## config.mk

```make
export PLATFORM = asap7
export DESIGN_NAME = boreal_ledger_auditor
export DESIGN_NICKNAME = d
export VERILOG_FILES = /design/src/rtl/boreal_ledger_auditor.sv
export SDC_FILE = /design/constraint.sdc
export NUM_CORES = 2
export LEC_CHECK = 0
export BUFFER_PORTS_ARGS = -buffer_cell BUFx3_ASAP7_75t_R
export CAP_MARGIN = 20
export CORE_MARGIN = 1
export CORE_UTILIZATION = 55
export CORNER = BC
export CTS_CLUSTER_DIAMETER = 5
export DETAILED_ROUTE_END_ITERATION = 8
export GPL_TIMING_DRIVEN = 1
export PLACE_DENSITY_LB_ADDON = 0.1
export SLEW_MARGIN = 25
export SYNTH_ARGS = -nofsm -noshare
export SYNTH_HDL_FRONTEND = slang
export SYNTH_SLANG_ARGS = --single-unit
export TNS_END_PERCENT = 10
```

## constraint.sdc

```tcl
# times in ps, capacitances in fF
create_clock -name clk -period 2080 [get_ports clk]
set_input_delay 312 -clock clk [delete_from_list [all_inputs] [get_ports clk]]
set_output_delay 312 -clock clk [all_outputs]
set_load 5 [all_outputs]
```

## src/rtl/boreal_ledger_auditor.sv

```systemverilog
// ---------------------------------------------------------------------------
// boreal_ledger_auditor
//
// Read-back verifier for the Phase-B ledger. On start it reads entries
// 0..n-1 and checks that each entry's 64-bit prefix (bits 255:192) equals
// the running FNV-1a-64 chain hash. It then folds the whole 256-bit entry
// into the chain, one byte per cycle with the LSB byte first. The audit
// stops at the first mismatching entry.
//
// Ports
//   clk         in   1    clock, rising edge
//   rst         in   1    asynchronous active-high reset
//   start       in   1    begin audit (sampled only when idle)
//   count       in   11   entries to audit, clamped to 1024
//   rd_req      out  1    ledger read strobe, one cycle per entry
//   rd_addr     out  10   ledger read address
//   rd_data     in   256  ledger read data, valid the cycle after rd_req
//   busy        out  1    audit in progress
//   done        out  1    one-cycle pulse at audit end
//   pass        out  1    audit result, held until the next accepted start
//   fail_addr   out  10   first mismatching address (0 on pass)
//   final_hash  out  64   chain hash after the last entry checked/folded
//   entries_ok  out  11   number of entries verified
// ---------------------------------------------------------------------------
module boreal_ledger_auditor #(
    parameter logic [63:0] SEED  = 64'hCBF2_9CE4_8422_2325,
    parameter logic [63:0] PRIME = 64'h0000_0100_0000_01B3
) (
    input  logic         clk,
    input  logic         rst,
    input  logic         start,
    input  logic [10:0]  count,
    output logic         rd_req,
    output logic [9:0]   rd_addr,
    input  logic [255:0] rd_data,
    output logic         busy,
    output logic         done,
    output logic         pass,
    output logic [9:0]   fail_addr,
    output logic [63:0]  final_hash,
    output logic [10:0]  entries_ok
);

    typedef enum logic [2:0] {IDLE, REQ, CHECK, HASH, DONE} state_t;

    state_t         state;
    state_t         state_next;

    logic [10:0]    n;
    logic [9:0]     addr;
    logic [63:0]    h;
    logic [255:0]   entry;
    logic [4:0]     k;
    // An empty audit spends one cycle in IDLE with this flag set, so that
    // done appears one cycle after the accepting edge instead of on it.
    logic           zero_pend;

    logic [10:0]    count_clamped;
    logic           launch;
    logic           prefix_ok;
    logic           last_byte;
    logic           last_entry;
    logic [63:0]    h_fold;

    assign count_clamped = (count > 11'd1024) ? 11'd1024 : count;
    assign launch        = (state == IDLE) && !zero_pend && start;
    assign prefix_ok     = (rd_data[255:192] == h);
    assign last_byte     = (k == 5'd31);
    assign last_entry    = ((entries_ok + 11'd1) == n);
    // Mod-2^64 product: the 64-bit assignment truncates the upper half.
    assign h_fold        = (h ^ {56'h0, entry[{k, 3'b000} +: 8]}) * PRIME;
    assign rd_addr       = addr;

    // NOTE: state updates use non-blocking assignments so every register
    // samples pre-edge values regardless of process ordering.
    always_ff @(posedge clk or posedge rst) begin
        if (rst) begin
            state <= IDLE;
        end else begin
            state <= state_next;
        end
    end

    // NOTE: every output of this block is defaulted first; a path that left
    // one unassigned would infer a latch.
    always_comb begin
        state_next = state;
        rd_req     = 1'b0;
        busy       = 1'b0;
        done       = 1'b0;
        case (state)
            IDLE: begin
                busy = zero_pend;
                if (zero_pend) begin
                    state_next = DONE;
                end else if (start && (count_clamped != 11'd0)) begin
                    state_next = REQ;
                end
            end
            REQ: begin
                rd_req     = 1'b1;
                busy       = 1'b1;
                state_next = CHECK;
            end
            CHECK: begin
                busy       = 1'b1;
                state_next = prefix_ok ? HASH : DONE;
            end
            HASH: begin
                busy = 1'b1;
                if (last_byte) begin
                    state_next = last_entry ? DONE : REQ;
                end
            end
            DONE: begin
                done       = 1'b1;
                state_next = IDLE;
            end
            default: state_next = IDLE;
        endcase
    end

    always_ff @(posedge clk or posedge rst) begin
        if (rst) begin
            n          <= '0;
            addr       <= '0;
            h          <= '0;
            k          <= '0;
            zero_pend  <= 1'b0;
            pass       <= 1'b0;
            fail_addr  <= '0;
            final_hash <= '0;
            entries_ok <= '0;
        end else begin
            case (state)
                IDLE: begin
                    if (zero_pend) begin
                        zero_pend  <= 1'b0;
                        pass       <= 1'b1;
                        final_hash <= h;
                    end else if (launch) begin
                        n          <= count_clamped;
                        addr       <= '0;
                        h          <= SEED;
                        pass       <= 1'b0;
                        fail_addr  <= '0;
                        entries_ok <= '0;
                        zero_pend  <= (count_clamped == 11'd0);
                    end
                end
                CHECK: begin
                    if (!prefix_ok) begin
                        fail_addr  <= addr;
                        pass       <= 1'b0;
                        final_hash <= h;
                    end else begin
                        k <= '0;
                    end
                end
                HASH: begin
                    h <= h_fold;
                    k <= k + 5'd1;
                    if (last_byte) begin
                        entries_ok <= entries_ok + 11'd1;
                        // Wraps 1023->0 only after entry 1024, which is terminal.
                        addr       <= addr + 10'd1;
                        if (last_entry) begin
                            pass       <= 1'b1;
                            final_hash <= h_fold;
                        end
                    end
                end
                default: ;
            endcase
        end
    end

    // NOTE: the entry buffer is pure datapath, always written in CHECK before
    // it is read in HASH, so it carries no reset.
    always_ff @(posedge clk) begin
        if (state == CHECK) begin
            entry <= rd_data;
        end
    end

endmodule

```

# --- Word level (Yosys, flattened, before mapping) ---
# Cells that the tools add are included.
word_totals:
  reg_bits: 436
  output_inout_bits: 99
  word_cells: 93
op_classes:
  addsub: 3
  multipliers: 1
  n_lt_le_gt_ge: 1
  n_eq_ne: 16
  shifts: 1
  muxes: 38
  bitwise_logic: 2
  reduce_logical: 20
op_table:
  columns: ["op", "count"]
  rows:
  - ["64-bit two-way mux", 6]
  - ["256-bit by 9-bit indexed part select with 8-bit output", 1]
  - ["64-bit case mux with 3 select lines", 1]
  - ["64-bit case mux with 2 select lines", 1]
  - ["64-bit equality test", 1]
  - ["64-bit by 41-bit multiplier with 64-bit output, second input constant", 1]
  - ["64-bit by 8-bit XOR with 64-bit output", 1]
  - ["11-bit two-way mux", 4]
  - ["10-bit two-way mux", 4]
  - ["10-bit case mux with 2 select lines", 2]
  - ["11-bit case mux with 2 select lines", 1]
  - ["3-bit two-way mux", 5]
  - ["2-bit inequality test, second input constant", 7]
  - ["3-bit case mux with 4 select lines", 1]
  - ["11-bit by 1-bit adder with 11-bit output, second input constant", 1]
  - ["11-bit equality test", 1]
  - ["11-bit > comparator, second input constant", 1]
  - ["11-bit zero test", 1]
  - ["11-bit nonzero test", 1]
  - ["10-bit by 1-bit adder with 10-bit output, second input constant", 1]
  - ["5-bit case mux with 2 select lines", 1]
  - ["5-bit AND reduction", 2]
  - ["1-bit two-way mux", 9]
  - ["4-bit AND reduction", 2]
  - ["other kinds (19)", 26]

# --- Logic depth before layout (Yosys ltp) ---
depth:
  ltp_word: 7
  mapped_depth: 36
  depth_no_buf: 31

# --- Worst setup path before layout ---
# No wires, ideal clock.
synth_path:
  path_kind: "reg-to-reg"
  startpoint: "register k[0]"
  endpoint: "register final_hash[54]"
  arrival_time_ps: 798.2
  setup_slack_ps: 1267.0
  stages_incl_launch_ff: 35
  n_path_buf: 6
  cell_sequence: "DFFASRHQNx1 > BUFx12f > BUFx12f > BUFx3 > BUFx2 > BUFx2 > NAND2x1 > OA211x2 > OR3x1 > AND3x1 > AO21x1 > OA21x2 > XNOR2x2 > BUFx2 > XNOR2x2 > XOR2x2 > FAx1 > INVx1 > FAx1 > INVx1 > FAx1 > NOR2x1 > AND2x2 > AND2x2 > OA211x2 > AO21x1 > OA33x2 > AO211x2 > AO31x2 > AO221x1 > AO21x1 > AO221x1 > XOR2x2 > OA211x2 > AO21x1"
synth_via:
  elab_chain_len: 6
  elab_cells_between_ends: 9
synth_lines:
  columns: ["item", "line", "text"]
  rows:
  - ["start: declaration", "53", "logic [4:0] k;"]
  - ["start signal: assignment", "162", "k <= k + 5'd1;"]
  - ["256-bit by 9-bit indexed part select with 8-bit output", "71", "assign h_fold = (h ^ {56'h0, entry[{k, 3'b000} +: 8]}) * PRIME;"]
  - ["64-bit by 8-bit XOR with 64-bit output", "71", null]
  - ["64-bit by 41-bit multiplier with 64-bit output", "71", null]
  - ["64-bit two-way mux", "167", "if (last_entry) begin"]
  - ["64-bit two-way mux", "163", "if (last_byte) begin"]
  - ["64-bit case mux with 3 select lines", "135", "case (state)"]
  - ["end signal: assignment", "140", "final_hash <= h;"]
  - ["end signal: assignment", "155", "final_hash <= h;"]
  - ["end signal: assignment", "169", "final_hash <= h_fold;"]
  - ["end: declaration", "40", "output logic [63:0] final_hash,"]
# Several ways; a longest one is shown, not always the timed one. The select of a mux whose other input is x is not followed.
# A chain may end at the register's enable or synchronous reset.

# --- Worst setup path after layout ---
layout_path:
  startpoint: "register k[1]"
  endpoint: "register final_hash[36]"
# The elaborated chain is that of the path after synthesis.

==> run summary <==
Detailed routing
- number of vias in the routed layout: 38013
- initial detailed-routing violation count: 1007
- WL final: 13900 µm
- number of nets with antenna violations after routing: 0
- number of remaining DRC errors: 0
- post-DR wirelength/cell: 2.84 µm
- Via density: 7.77
- detailed-routing iteration count for the pre-antenna-repair pass: 5

Timing
- Final period util: 0.549
- Final TNS setup: 0 ps
- number of endpoints failing setup at the final stage: 0
- Final Hold Fails: 0
- slew margin rel.: 0.140
- worst-case clock skew: 15.2 ps
- Max Clock Freq: 877 MHz
- Tightest Pin Transition: 275 ps
- RSZ-0062 raised after global routing: no
- final-report max-slew violation count: 0
- final worst path period need: 1141 ps

Placement
- number of buffers inserted by port buffering: 368
- DP Wirelength: 10600 µm
- routability-driven placement congestion ratio: 0.631

Floorplan
- core region area: 952 µm²
- Die Span X: 33.0 µm
- Total Die Area: 0.00109 mm²
- ports placed on the boundary: 369
- starting density of the core: 0.554
- row count: 114
- die outline height: 33.0 µm

Finish
- Net count, final: 5056
- area of combinational cells with multiple inputs: 344 µm²
- sequential standard cell area: 143 µm²
- final antenna diode count: 0
- fillcell total: 5205
- Area Growth Syn to Fin: 13.1%
- fraction of layout instances using a drive strength above 1: 0.385

Critical path
- CP Data Required Time: 2137 ps
- largest stage delay on the critical path: 138 ps
- R2R Path Start: k[1]$_DFFE_PP0P_
- worst endpoint data arrival time: 1198 ps
- register-to-register path setup slack: 939 ps
- number of cells on the worst reg-to-reg path: 28
- launch point of the critical path: k[1]$_DFFE_PP0P_
- type of the worst setup path: reg2reg
- crit path max fanout: 35
- largest delay contributor family on the critical path: simple AND/OR/NAND/NOR gates
- reg-to-reg critical path endpoint: final_hash[36]$_DFFE_PP0P_
- total buffers and inverters traversed by the critical path: 2
- crit end category: flip-flop
- depth of the critical timing path with buffers and inverters included: 28
- startpoint kind of the worst setup timing path: flip-flop
- standard cell with the maximum stage delay on the critical path: FAx1_ASAP7_75t_R
- end point of the critical path: final_hash[36]$_DFFE_PP0P_

Logic synthesis
- number of warnings reported in the yosys synthesis log: 1
- number of distinct library cell variants in the gate-level netlist after synthesis: 49
- post-synthesis cell area: 528 µm²
- portion of the post-synthesis area used by sequential elements: 0.271
- commonest register cell after synthesis: DFFHQNx1_ASAP7_75t_R
- register bit total from synthesis: 436
- number of instances in the synthesized netlist: 4135
- Avg Synthesized Cell Area: 0.128 µm²
- proportion of synthesized flip-flops having asynchronous set or reset: 0.413

Clock tree
- clock slew at reported path FFs: 8 ps
- number of buffers inserted by hold repair at cts: 0
- number of clock sinks: 436
- Resized Gates After CTS: 0
- number of buffers inserted during clock tree synthesis: 77
- Post-CTS Setup Bufs: 0
- largest buffer count on any clock path: 3
- clock latency at the later pin of the worst-skew pair: 84 ps
- TritonCTS clock tree: built
- number of H-tree levels: 3
- clock tree root buffer cell: BUFx8_ASAP7_75t_R

Status
- result of the run: completed

Global routing
- global-route congestion overflow total: 0
- vias in the first global route: 34115
- overall fraction of global-route tracks in use: 0.152
- wire length of the first global-routing pass: 20300 µm
- largest net degree at the start of global routing: 142

Hold path
- Worst Hold Depth: 1
- worst min-delay path class: reg2reg

Job
- max-cap violations: 0

## cells by family after synthesis
family                     Yosys count  share of synthesized area
AOI/OAI and AO/OA                  951                      0.188
DFF                                436                      0.271
other                                1                  0.0000829
buffers and inverters              747                     0.0774
and+or+nand+nor                   1195                      0.201
xor gates and xnor gates           517                      0.157
adders and majority gates          288                      0.105
## metal layers
layer | up-vias | part of all wire | GRT usage | wire (µm)
M7 | - | 0 | 0 | 0
M6 | 0 | 0.000072 | 0 | 1
M5 | 4 | 0.036 | 0.0358 | 504
M4 | 381 | 0.13 | 0.0447 | 1840
M3 | 2651 | 0.47 | 0.300 | 6560
M2 | 21519 | 0.36 | 0.363 | 4990
M1 | 13458 | - | - | -
## state kept, by name, indices dropped and copies added, names as in the netlist
| signal | cells |
|---|---|
| rd_addr | 10 |
| pass | 1 |
| entry | 256 |
| n | 11 |
| h | 64 |
| entries_ok | 11 |
| zero_pend | 1 |
| k | 5 |
| state | 3 |
| fail_addr | 10 |
| final_hash | 64 |
## Yosys cell counts (all sizes together) (129+ instances only)
cell type  count  area (µm²)
DFFHQN       256        74.6
NAND2        166        14.5
AO21         495        43.3
NOR2         295        25.8
XOR2         156        25.0
BUF          237        18.4
AND2         363        31.8
XNOR2        361        57.9
DFFASRHQN    180        68.2
INV          510        22.4
FA           244        49.8
OR3          129        11.3
## placed cells by master, fill, tap and decap left out, drive strengths merged, types with 4 or more instances in the layout
| master | count |
|---|---|
| FA | 244 |
| AO221 | 13 |
| XOR2 | 156 |
| OR4 | 31 |
| XNOR2 | 361 |
| NOR3 | 4 |
| OA22 | 6 |
| AOI211 | 10 |
| AO22 | 37 |
| OAI21 | 57 |
| DFFHQN | 256 |
| AOI221 | 6 |
| INV | 535 |
| TIEHI | 180 |
| OA211 | 92 |
| AND4 | 16 |
| AND3 | 86 |
| OAI22 | 20 |
| OR3 | 129 |
| CKINVDC | 10 |
| NOR2 | 295 |
| NAND2 | 166 |
| DFFASRHQN | 180 |
| MAJ | 44 |
| BUF | 493 |
| AND2 | 363 |
| OA21 | 117 |
| OA31 | 4 |
| AO21 | 495 |
| OR5 | 8 |
| AOI21 | 63 |
| OR2 | 92 |
| AO32 | 8 |
| AOI22 | 15 |
## per-stage QoR
stage,cell area (µm²),std cells,worst slack [ps],utilization,hold slack (ps)
finish,597,4891,939,0.627,38.1
detailed placement,559,4746,959,0.587,38.0
CTS,596,4888,950,0.626,38.1
floorplan,535,4314,1267,-,36.9
global route,597,4891,903,0.627,38.8
global placement,559,4745,966,0.587,37.9
## layout make-up
class                      count  area share
multi-input combinational   2951       0.576
sequential                   436       0.239
timing repair buffer         386      0.0585
clock buffer                 107      0.0501
inverter                     510      0.0376
tap                          286      0.0140
tie                          180      0.0132
clock inverter                35      0.0110
## worst min-delay path by stage
stage                                      end                        from
finish              final_hash[61]$_DFFE_PP0P_  final_hash[61]$_DFFE_PP0P_
global route        final_hash[61]$_DFFE_PP0P_  final_hash[61]$_DFFE_PP0P_
CTS                 final_hash[61]$_DFFE_PP0P_  final_hash[61]$_DFFE_PP0P_
detailed placement  final_hash[61]$_DFFE_PP0P_  final_hash[61]$_DFFE_PP0P_
global placement    final_hash[61]$_DFFE_PP0P_  final_hash[61]$_DFFE_PP0P_
floorplan           final_hash[60]$_DFFE_PP0P_  final_hash[60]$_DFFE_PP0P_
Power is left out: the tool's default activity adds up to more than one toggle a clock period on the data nets, which glitch-free logic cannot reach.
